<file path="src/rtl/regfile_pkg.sv">
// Shared types and constants for the register-file writeback arbiter.
package regfile_pkg;

    localparam int DATA_W = 16;
    localparam int ADDR_W = 5;

    typedef struct packed {
        logic [ADDR_W-1:0] rd;
        logic [DATA_W-1:0] data;
    } wb_entry_t;

    typedef enum logic {
        BUF_EMPTY = 1'b0,
        BUF_FULL  = 1'b1
    } buf_state_t;

endpackage

</file>
<file path="src/rtl/wb_hold_buf.sv">
// One-entry writeback holding buffer with valid/ready on the input side.
// Ready depends only on buffer state and grant, never on valid.
module wb_hold_buf
    import regfile_pkg::*;
#(
    parameter int RD_W  = 5,
    parameter int DAT_W = 16
) (
    input  logic             clk,
    input  logic             reset,
    input  logic             valid,
    output logic             ready,
    input  logic [RD_W-1:0]  rd,
    input  logic [DAT_W-1:0] data,
    input  logic             grant,
    output logic             full,
    output logic [RD_W-1:0]  held_rd,
    output logic [DAT_W-1:0] held_data
);

    buf_state_t state;
    logic       accept;

    assign ready  = (state == BUF_EMPTY) || grant;
    assign accept = valid && ready;
    assign full   = (state == BUF_FULL);

    // A grant with a same-cycle accept refills the entry and stays FULL.
    always_ff @(posedge clk) begin
        if (reset) begin
            state     <= BUF_EMPTY;
            held_rd   <= '0;
            held_data <= '0;
        end else if (accept) begin
            state     <= BUF_FULL;
            held_rd   <= rd;
            held_data <= data;
        end else if (grant) begin
            state     <= BUF_EMPTY;
        end
    end

endmodule

</file>
<file path="src/rtl/regfile_write_arbiter.sv">
// Two-requester round-robin writeback arbiter for the register file write port.
// Define REGFILE_ARB_ZERO_GUARD_EN to suppress writes to r0 and drop r0 from stall.
module regfile_write_arbiter #(
    parameter int DATA_W = regfile_pkg::DATA_W,
    parameter int ADDR_W = regfile_pkg::ADDR_W
) (
    input  logic              clk,
    input  logic              reset,
    input  logic              req0_valid,
    output logic              req0_ready,
    input  logic [ADDR_W-1:0] req0_rd,
    input  logic [DATA_W-1:0] req0_data,
    input  logic              req1_valid,
    output logic              req1_ready,
    input  logic [ADDR_W-1:0] req1_rd,
    input  logic [DATA_W-1:0] req1_data,
    output logic              RegWrite,
    output logic [ADDR_W-1:0] Rd,
    output logic [DATA_W-1:0] Write_data,
    input  logic [ADDR_W-1:0] Rs1,
    input  logic [ADDR_W-1:0] Rs2,
    output logic              stall
);

`ifdef REGFILE_ARB_ZERO_GUARD_EN
    localparam bit ZERO_GUARD = 1'b1;
`else
    localparam bit ZERO_GUARD = 1'b0;
`endif

    logic              full0, full1;
    logic [ADDR_W-1:0] held_rd0, held_rd1;
    logic [DATA_W-1:0] held_data0, held_data1;
    logic              grant0, grant1, grant_any, rr_used;
    logic              accept0, accept1;
    logic              rr_ptr, age1_older;
    logic [ADDR_W-1:0] sel_rd;
    logic [DATA_W-1:0] sel_data;

    wb_hold_buf #(.RD_W(ADDR_W), .DAT_W(DATA_W)) u_buf0 (
        .clk       (clk),
        .reset     (reset),
        .valid     (req0_valid),
        .ready     (req0_ready),
        .rd        (req0_rd),
        .data      (req0_data),
        .grant     (grant0),
        .full      (full0),
        .held_rd   (held_rd0),
        .held_data (held_data0)
    );

    wb_hold_buf #(.RD_W(ADDR_W), .DAT_W(DATA_W)) u_buf1 (
        .clk       (clk),
        .reset     (reset),
        .valid     (req1_valid),
        .ready     (req1_ready),
        .rd        (req1_rd),
        .data      (req1_data),
        .grant     (grant1),
        .full      (full1),
        .held_rd   (held_rd1),
        .held_data (held_data1)
    );

    assign accept0   = req0_valid && req0_ready;
    assign accept1   = req1_valid && req1_ready;
    assign grant_any = grant0 || grant1;

    // Same destination: oldest first keeps write order; otherwise rr_ptr decides.
    always_comb begin
        grant0  = 1'b0;
        grant1  = 1'b0;
        rr_used = 1'b0;
        if (full0 && full1) begin
            if (held_rd0 == held_rd1) begin
                if (age1_older) grant1 = 1'b1;
                else            grant0 = 1'b1;
            end else begin
                rr_used = 1'b1;
                if (rr_ptr) grant1 = 1'b1;
                else        grant0 = 1'b1;
            end
        end else if (full0) begin
            grant0 = 1'b1;
        end else if (full1) begin
            grant1 = 1'b1;
        end
    end

    always_comb begin
        sel_rd   = grant1 ? held_rd1   : held_rd0;
        sel_data = grant1 ? held_data1 : held_data0;
    end

    function automatic logic rd_hazard(input logic [ADDR_W-1:0] rd,
                                       input logic [ADDR_W-1:0] a,
                                       input logic [ADDR_W-1:0] b);
        return ((rd == a) || (rd == b)) && !(ZERO_GUARD && (rd == '0));
    endfunction

    assign stall = (full0    && rd_hazard(held_rd0, Rs1, Rs2)) ||
                   (full1    && rd_hazard(held_rd1, Rs1, Rs2)) ||
                   (RegWrite && rd_hazard(Rd,       Rs1, Rs2));

    // Age only matters while both are FULL: it is set when buffer 0 refills
    // while buffer 1 keeps its older entry, and cleared by any other change.
    always_ff @(posedge clk) begin
        if (reset) begin
            RegWrite   <= 1'b0;
            Rd         <= '0;
            Write_data <= '0;
            rr_ptr     <= 1'b0;
            age1_older <= 1'b0;
        end else begin
            if (grant_any && !(ZERO_GUARD && (sel_rd == '0))) begin
                RegWrite   <= 1'b1;
                Rd         <= sel_rd;
                Write_data <= sel_data;
            end else begin
                RegWrite   <= 1'b0;
            end
            if (rr_used)
                rr_ptr <= ~rr_ptr;
            if (accept0 || accept1 || grant_any)
                age1_older <= accept0 && !accept1 && full1 && !grant1;
        end
    end

endmodule

</file>
<file path="config.mk">
export PLATFORM = asap7
export DESIGN_NAME = regfile_write_arbiter
export DESIGN_NICKNAME = d
export VERILOG_FILES = /design/src/rtl/regfile_pkg.sv /design/src/rtl/wb_hold_buf.sv /design/src/rtl/regfile_write_arbiter.sv
export SDC_FILE = /design/constraint.sdc
export NUM_CORES = 1
export LEC_CHECK = 0
export BUFFER_PORTS_ARGS = -buffer_cell BUFx2_ASAP7_75t_R
export CAP_MARGIN = 20
export CELL_PAD_IN_SITES_DETAIL_PLACEMENT = 1
export CELL_PAD_IN_SITES_GLOBAL_PLACEMENT = 1
export CORE_MARGIN = 1.2
export CORE_UTILIZATION = 45
export CORNER = TC
export DETAILED_ROUTE_END_ITERATION = 8
export PLACE_DENSITY = 0.8
export SYNTH_ARGS = -nofsm -noshare
export SYNTH_HDL_FRONTEND = slang
export SYNTH_SLANG_ARGS = --single-unit
</file>
<file path="constraint.sdc">
# times in ps, capacitances in fF
create_clock -name clk -period 380 [get_ports clk]
set_input_delay 19 -clock clk [delete_from_list [all_inputs] [get_ports clk]]
set_output_delay 19 -clock clk [all_outputs]
set_load 1 [all_outputs]
</file>
==> results of run 1 <==
[timing repair]
action	in CTS	in global routing
endpoints found under the hold margin	31	2
gates resized for setup	0	0
hold buffers	30	2
[synthesized netlist by cell type]
cell type / instances
OR2x2: 3
AO32x1: 21
XNOR2x2: 27
NAND2x1: 2
DFFHQNx1: 68
OA31x2: 2
OA21x2: 8
AO221x1: 3
NAND3x1: 3
AOI221x1: 44
OR5x1: 8
AND2x2: 3
BUFx2: 34
AO221x2: 1
OR4x1: 21
AND3x1: 45
AOI21x1: 2
XOR2x2: 2
BUFx6f: 7
OAI22x1: 2
INVx1: 112
AO21x1: 5
NOR2x1: 2
OR3x1: 4
AND4x1: 1
XOR2x1: 1
AND5x1: 1
AO31x2: 22
BUFx3: 5
[tightest hold or removal path: stages]
cell and delay (ps):
BUFx2 15, INVx1 6, AND3x1 24, AOI221x1 15
[through the flow]
stage / instances / worst slack (ps)
global placement: 592 / 46.49
finish: 640 / 33.57
floorplan: 459 / 81.82
CTS: 638 / 37.27
global route: 640 / 19.59
detailed placement: 592 / 39.63
[area by class of cell]
type / instances / area [um^2]
Fill cell: 892 / 59.92
Clock inverter: 2 / 0.1750
Multi-Input combinational cell: 233 / 33.14
Timing Repair Buffer: 127 / 9.535
Tap cell: 84 / 2.449
Sequential cell: 68 / 19.83
Clock buffer: 14 / 2.318
Inverter: 112 / 4.899
[power breakdown]
| group | leakage (uW) | internal (uW) | switching [uW] | total (uW) |
|---|---|---|---|---|
| clock | 0.00346 | 124 | 82.7 | 207 |
| sequential | 0.0154 | 231 | 14.2 | 245 |
| combinational | 0.0347 | 68.4 | 67.4 | 136 |
[registers in the layout, summed over array words and instances, names as in the netlist]
| register | count |
|---|---|
| Rd | 5 |
| RegWrite | 1 |
| Write_data | 16 |
| age1_older | 1 |
| rr_ptr | 1 |
| u_buf0.full | 1 |
| u_buf0.held_data | 16 |
| u_buf0.held_rd | 5 |
| u_buf1.full | 1 |
| u_buf1.held_data | 16 |
| u_buf1.held_rd | 5 |
[path summary, 6_finish.rpt]
check / endpoint / from
worst max-delay path: u_buf0.held_data[6] / u_buf0.held_rd[4]
worst min-delay path: u_buf1.held_data[0] / req1_data[0]
worst max register to register: u_buf0.held_data[6] / u_buf0.held_rd[4]
worst min register to register: u_buf1.held_data[8] / u_buf1.held_data[8]
[layer usage]
metal	share of wire, %	track usage [%]	vias to the layer above
M1	-	-	1801
M2	39	20.51	2494
M3	48	18.48	252
M4	8.2	2.801	68
M5	5.0	3.517	0
M6	0	0	0
M7	0	0	-
[logic make-up after synthesis]
family | after synthesis | synth area share, %
AO/OA/AOI/OAI | 110 | 31.35
buffers and inverters | 158 | 14.30
XOR/XNOR | 30 | 7.808
AND/OR/NAND/NOR | 93 | 14.46
flip-flops | 68 | 32.08
==> flow_metrics.env, run 1 <==
export IMPL_place_congestion=0.5776
export IMPL_clk_pin_slew_ps=24
export IMPL_postCtsSetupBuffers=0
export IMPL_dr_total_vias=4615
export IMPL_layout_drive_gt1_share_pct=37.95
export IMPL_crit_cells=6
export IMPL_final_nets=607
export IMPL_synth_area_um2=61.81
export IMPL_drt_iter0_drc=94
export IMPL_grt_util_all_layers_pct=9.284
export IMPL_tightest_slew_ps=156.4
export IMPL_clock_sinks=68
export IMPL_ctsRootBufferMaster="BUFx4"
export IMPL_rsz0062_at_grt="no"
export IMPL_status="finished, final reports clean"
export IMPL_synth_seq_cells=68
export IMPL_vias_per_cell=7.211
export IMPL_grt_pass1_wl_um=2299
export IMPL_cp_required_ps=437
export IMPL_die_w_um=14.12
export IMPL_crit_chain="INVx1 -> AO221x2 -> OR5x1 -> NAND3x1 -> BUFx6f -> AOI221x1"
export IMPL_numCtsBuffers=9
export IMPL_yosysUniqueCellTypes=29
export IMPL_grt_pass1_vias=4436
export IMPL_cp_slowest_cell="DFFHQNx1"
export IMPL_hpwl_um=1070
export IMPL_io_pins=81
export IMPL_fin_setup_tns_ps=0
export IMPL_die_area_um2=199.3
export IMPL_portBuffers=80
export IMPL_final_core_util_pct=54.70
export IMPL_r2r_slack_ps=34
export IMPL_fin_crit_ps=346.4
export IMPL_synth_top_area_cell="DFFHQNx1"
export IMPL_grt_start_max_net_pins=44
export IMPL_antenna_left=0
export IMPL_slew_violations=0
export IMPL_synth_top_cell_area_share_pct=32.08
export IMPL_wire_per_inst_um=2.331
export IMPL_route_m3_wl_um=712
export IMPL_wl_um=1492
export IMPL_finalCritPeriodShare_pct=91.17
export IMPL_peakVddDrop_mv=2.086
export IMPL_skew_ps=3.758
export IMPL_post_dp_cell_area_um2=67.52
export IMPL_routed_wl_m4_um=122
export IMPL_pwr_density_cell_mw_per_mm2=8120
export IMPL_maxSlewHeadroom_pct=51.13
export IMPL_criticalPathCategory="register to register"
export IMPL_critPathMaxStageDelay_ps=84
export IMPL_max_cap_violations=0
export IMPL_path_buf_inv=2
export IMPL_die_y_um=14.12
export IMPL_setup_viol=0
export IMPL_yosysWarnings=1
export IMPL_cp_max_fo=15
export IMPL_syn_num_nets=515
export IMPL_syn2layout_area_growth_pct=17.06
export IMPL_h_tree_depth=3
export IMPL_min_path_type="input port to register"
export IMPL_final_cell_area_um2=72.35
export IMPL_gr_total_overflow=0
export IMPL_layout_common_cells="INVx1, BUFx2, DFFHQNx1"
export IMPL_p_leak_uw=0.05355
export IMPL_synth_area_top_cells="DFFHQNx1, AOI221x1, AO31x2, INVx1, XNOR2x2"
export IMPL_antennaDiodeCount=0
export IMPL_start_util_pct=46.73
export IMPL_wl_m2_um=582
export IMPL_synth_cells=459
export IMPL_total_power_uw=587.4
export IMPL_arrival_ps=403
export IMPL_timing_hold_ws_ps=1.109
export IMPL_clockBufferDepth=2
export IMPL_post_route_drc_count=0
export IMPL_hold_violations=0
export IMPL_whs_path_depth=4
export IMPL_core_um2=132.3
export IMPL_syn_avg_cell_area_um2=0.1347
export IMPL_ys_seq_area_share_pct=32.08
export IMPL_worstSetupEndpointType="register"
export IMPL_start_kind="register"
export IMPL_num_rows=42
export IMPL_clk_latency_ps=64
export IMPL_r2r_cells=6
export IMPL_firstDrtPassIters=6
export IMPL_fmax_ghz=2.887
export IMPL_tritoncts="built"
export IMPL_crit_family="simple AND/OR/NAND/NOR gates"
Power figures use the tool's default switching activity.
==> inputs of run 2 (changes only) <==
--- a/config.mk
+++ b/config.mk
@@ -14,6 +14,7 @@
 export CORNER = TC
 export DETAILED_ROUTE_END_ITERATION = 8
 export PLACE_DENSITY = 0.8
+export RECOVER_POWER = 100
 export SYNTH_ARGS = -nofsm -noshare
 export SYNTH_HDL_FRONTEND = slang
 export SYNTH_SLANG_ARGS = --single-unit
==> flow_metrics.env, run 2 (synthesis gave the netlist of run 1 again) <==
export IMPL_final_nets=607
export IMPL_crit_family="simple AND/OR/NAND/NOR gates"
export IMPL_worst_slack_ps=30.28
export IMPL_postCtsSetupBuffers=0
export IMPL_tritoncts="built"
export IMPL_tightest_slew_ps=156.4
export IMPL_layout_common_cells="BUFx2, INVx1, DFFHQNx1"
export IMPL_dpl_worst_slack_ps=39.63
export IMPL_final_core_util_pct=54.67
export IMPL_ctsRootBufferMaster="BUFx4"
export IMPL_layout_drive_gt1_share_pct=37.77
export IMPL_reg_top3="Write_data: 16 flops, u_buf0.held_data: 16 flops, u_buf1.held_data: 16 flops"
export IMPL_cp_max_fo=15
export IMPL_num_rows=42
export IMPL_die_w_um=14.12
export IMPL_fin_setup_tns_ps=0
export IMPL_num_fill_cells=892
export IMPL_numCtsBuffers=9
export IMPL_pwr_density_cell_mw_per_mm2=8119
export IMPL_slew_violations=0
export IMPL_grt_util_all_layers_pct=9.284
export IMPL_wire_per_inst_um=2.331
export IMPL_swShare_pct=27.99
export IMPL_min_path_type="input port to register"
export IMPL_start_util_pct=46.73
export IMPL_arrival_ps=406
export IMPL_firstDrtPassIters=6
export IMPL_hold_violations=0
export IMPL_p_leak_uw=0.05348
export IMPL_post_dp_cell_area_um2=67.52
export IMPL_drt_iter0_drc=94
export IMPL_multi_input_area_um2=33.13
export IMPL_peakVddDrop_mv=2.086
export IMPL_vias_per_cell=7.211
export IMPL_final_common_cell="BUFx2"
export IMPL_maxSlewHeadroom_pct=51.13
export IMPL_core_um2=132.3
export IMPL_whs_path_depth=4
export IMPL_die_y_um=14.12
export IMPL_hold_buffers=30
export IMPL_finalCritPeriodShare_pct=92.03
export IMPL_post_route_drc_count=0
export IMPL_grt_start_max_net_pins=44
export IMPL_hpwl_um=1070
export IMPL_setup_viol=0
export IMPL_clk_latency_ps=64
export IMPL_worstSetupEndpointType="register"
export IMPL_p_int_uw=422.8
export IMPL_clk_pin_slew_ps=24
export IMPL_antennaDiodeCount=0
export IMPL_p_comb_share_pct=23.1
export IMPL_critPathMaxStageDelay_ps=84
export IMPL_crit_cells=6
export IMPL_clock_sinks=68
export IMPL_path_buf_inv=2
export IMPL_final_cells=640
export IMPL_portBuffers=80
export IMPL_clkPwrFrac_pct=35.2
export IMPL_fmax_ghz=2.859
export IMPL_rsz0062_at_grt="no"
export IMPL_seqPwrFrac_pct=41.7
export IMPL_skew_ps=3.758
export IMPL_wl_um=1492
export IMPL_cp_slowest_cell="DFFHQNx1"
export IMPL_antenna_left=0
export IMPL_start_kind="register"
export IMPL_grt_pass1_vias=4436
export IMPL_max_cap_violations=0
export IMPL_io_pins=81
export IMPL_dr_total_vias=4615
export IMPL_seqCellArea_um2=19.83
export IMPL_crit_chain="INVx1 -> AO221x1 -> OR5x1 -> NAND3x1 -> BUFx6f -> AOI221x1"
export IMPL_status="finished, final reports clean"
export IMPL_grt_pass1_wl_um=2299
export IMPL_syn2layout_area_growth_pct=17.01
export IMPL_cp_required_ps=437
export IMPL_r2r_cells=6
export IMPL_dp_cells=592
export IMPL_place_congestion=0.5776
export IMPL_die_area_um2=199.3
export IMPL_switchingPower_uw=164.3
export IMPL_gr_total_overflow=0
export IMPL_criticalPathCategory="register to register"
export IMPL_fin_crit_ps=349.7
export IMPL_h_tree_depth=3
export IMPL_final_cell_area_um2=72.32
export IMPL_clockBufferDepth=2
export IMPL_postCtsResizedCells=0
[run 2: path summary, 6_finish.rpt]
kind	from	slack, ps	end
hold reg to reg	u_buf1.held_data[8]	62	u_buf1.held_data[8]
setup / recovery	u_buf0.held_rd[4]	30	u_buf0.held_data[6]
setup reg to reg	u_buf0.held_rd[4]	30	u_buf0.held_data[6]
hold / removal	req1_data[0]	1	u_buf1.held_data[0]
[run 2: area by class of cell]
cell class | count | share of cell area, %
inverter | 112 | 6.774
clock inverter | 2 | 0.2419
sequential | 68 | 27.42
tap | 84 | 3.387
timing repair buffer | 127 | 13.17
multi-input combinational | 233 | 45.81
clock buffer | 14 | 3.206
[run 2: stage by stage]
stage / hold slack [ps] / total power [uW]
3_5_place_dp: 60.59 / 383.0
2_1_floorplan: 44.18 / 355.3
5_1_grt: 0.7446 / 602.5
6_report: 1.109 / 587.2
4_1_cts: 0.03732 / 587.7
3_3_place_gp: 60.88 / 380.5
[run 2: worst register-to-register path, stage delays in order, from the launching register on]
cell	delay, ps
DFFHQNx1	84
INVx1	33
AO221x1	52
OR5x1	59
NAND3x1	48
BUFx6f	41
AOI221x1	26
[run 2: layer usage]
metal  GRT usage [%]  vias to the layer above  wire length, um
M7                 0                        -                0
M6                 0                        0                0
M5             3.517                        0               74
M4             2.801                       68              122
M3             18.48                      252              712
M2             20.51                     2494              582
M1                 -                     1801                -
[run 2: power by group through the flow]
stage	Combinational (uW)	Clock [uW]	Sequential (uW)
final	136	207	245
after global routing	142	214	246
after CTS	136	207	245
after detailed placement	130	0	253
after global placement	128	0	253
after floorplan	107	0	249
==> inputs of run 3 (changes only) <==
==> constraint.sdc (replaced) <==
# times in ps, capacitances in fF
create_clock -name clk -period 380 [get_ports clk]
set_input_delay 76 -clock clk [delete_from_list [all_inputs] [get_ports clk]]
set_output_delay 76 -clock clk [all_outputs]
set_load 1 [all_outputs]
==> flow_metrics.env, run 3 (synthesis gave the netlist of run 1 again) <==
export IMPL_hold_violations=0
export IMPL_dp_cells=590
export IMPL_cp_max_fo=21
export IMPL_cp_slowest_cell="DFFHQNx2"
export IMPL_worstSetupEndpointType="register"
export IMPL_final_nets=592
export IMPL_peakVddDrop_mv=2.455
export IMPL_numCtsBuffers=9
export IMPL_p_leak_uw=0.05346
export IMPL_clockBufferDepth=2
export IMPL_clk_pin_slew_ps=25
export IMPL_die_y_um=14.12
export IMPL_slew_violations=0
export IMPL_clk_latency_ps=64
export IMPL_antennaDiodeCount=0
export IMPL_skew_ps=4.787
export IMPL_grt_start_max_net_pins=44
export IMPL_crit_chain="XOR2x1 -> AO221x2 -> BUFx2 -> BUFx2 -> OR5x1 -> NAND3x1 -> BUFx2 -> AOI221x1"
export IMPL_maxSlewHeadroom_pct=51.80
export IMPL_rsz0062_at_grt="yes"
export IMPL_pwr_density_cell_mw_per_mm2=8250
export IMPL_fmax_ghz=2.682
export IMPL_grt_use_m3_pct=18.12
export IMPL_vias_per_cell=7.270
export IMPL_gr_total_overflow=0
export IMPL_use_m2_pct=19.89
export IMPL_worst_slack_ps=7.117
export IMPL_grt_pass1_vias=4301
export IMPL_dr_total_vias=4544
export IMPL_syn2layout_area_growth_pct=15.64
export IMPL_post_dp_cell_area_um2=67.29
export IMPL_firstDrtPassIters=4
export IMPL_arrival_ps=428
export IMPL_hold_buffers=0
export IMPL_die_area_um2=199.3
export IMPL_wl_um=1460
export IMPL_post_route_drc_count=0
export IMPL_h_tree_depth=3
export IMPL_layout_common_cells="INVx1, BUFx2, DFFHQNx1"
export IMPL_drt_iter0_drc=135
export IMPL_critPathMaxStageDelay_ps=69
export IMPL_grt_pass1_wl_um=2234
export IMPL_die_w_um=14.12
export IMPL_clock_sinks=68
export IMPL_setup_viol=0
export IMPL_core_um2=132.3
export IMPL_wire_per_inst_um=2.336
export IMPL_num_fill_cells=927
export IMPL_hpwl_um=1040
export IMPL_place_congestion=0.5571
export IMPL_ctsRootBufferMaster="BUFx4"
export IMPL_max_cap_violations=0
export IMPL_start_util_pct=46.73
export IMPL_tritoncts="built"
export IMPL_status="finished, final reports clean"
export IMPL_final_common_cell="INVx1"
export IMPL_final_cells=625
export IMPL_final_cell_area_um2=71.47
export IMPL_reg_top3="Write_data: 16 flops, u_buf0.held_data: 16 flops, u_buf1.held_data: 16 flops"
export IMPL_min_path_type="input port to register"
export IMPL_final_core_util_pct=54.03
export IMPL_dpl_worst_slack_ps=41.51
export IMPL_cp_required_ps=435
export IMPL_start_kind="register"
export IMPL_num_rows=42
export IMPL_antenna_left=0
export IMPL_portBuffers=80
export IMPL_tightest_slew_ps=154.2
export IMPL_grt_util_all_layers_pct=8.913
export IMPL_layout_drive_gt1_share_pct=37.34
export IMPL_top_usage_layer="M2"
export IMPL_cp_common_cell="BUFx2"
export IMPL_io_pins=81
export IMPL_criticalPathCategory="register to register"
export IMPL_gr_usage_m4_pct=2.701
export IMPL_fin_crit_ps=372.9
export IMPL_finalCritPeriodShare_pct=98.13
-- run 3: changes by cell type in the layout (fill, tap and decap cells not counted) --
| cell | before | now |
|---|---|---|
| BUFx2 | 113 | 88 |
| BUFx3 | 13 | 23 |
| AO221x2 | 0 | 2 |
| AO221x1 | 4 | 2 |
| DFFHQNx1 | 68 | 63 |
| DFFHQNx2 | 0 | 5 |
-- run 3: final timing paths --
kind / startpoint / to / slack (ps) / cells after the start
worst min register to register: u_buf0.held_data[0] / u_buf0.held_data[0] / 61 / 1
worst max-delay path: u_buf1.held_rd[3] / u_buf0.held_data[13] / 7 / 8
worst max register to register: u_buf1.held_rd[3] / u_buf0.held_data[13] / 7 / 8
worst min-delay path: reset / u_buf1.full / 49 / 3
-- run 3: layout make-up --
cell class                 count  area, um^2  share of cell area, %
multi-input combinational    233       33.15                  46.39
sequential                    68       19.90                  27.85
timing repair buffer         112       8.573                  12.00
inverter                     112       4.899                  6.854
tap                           84       2.449                  3.427
clock buffer                  14       2.318                  3.244
clock inverter                 2      0.1750                 0.2448
-- run 3: stage by stage --
step | hold WS [ps] | total power, uW | TNS (ps)
2_1_floorplan | 58.46 | 355.3 | 0
3_3_place_gp | 61.17 | 380.3 | 0
3_5_place_dp | 60.95 | 382.2 | 0
4_1_cts | 46.67 | 583.9 | 0
5_1_grt | 46.05 | 605.5 | -10.94
6_report | 49.10 | 589.6 | 0
-- run 3: worst max-delay path, delay by kind of cell, from the launching register on --
family / cells / cell delay [ps]
AO/OA/AOI/OAI: 2 / 76
XOR/XNOR: 1 / 32
buffers and inverters: 3 / 102
flip-flops: 1 / 69
AND/OR/NAND/NOR: 2 / 73
-- run 3: repair_timing --
action                     4_1_cts  5_1_grt
pin swaps                        1        9
setup endpoints to repair        3        3
gates resized for setup          4        4
setup buffers                    5       14
-- run 3: where the power goes --
| group | internal, uW | leakage (uW) | switching (uW) |
|---|---|---|---|
| Combinational | 70.6 | 0.0344 | 68.8 |
| Sequential | 231 | 0.0156 | 13.8 |
| Clock | 124 | 0.00346 | 81.3 |
-- run 3: per-layer routing --
layer	vias to the layer above	routed length (um)
M1	1772	-
M2	2482	591
M3	240	695
M4	50	117
M5	0	56
M6	0	0
M7	-	0
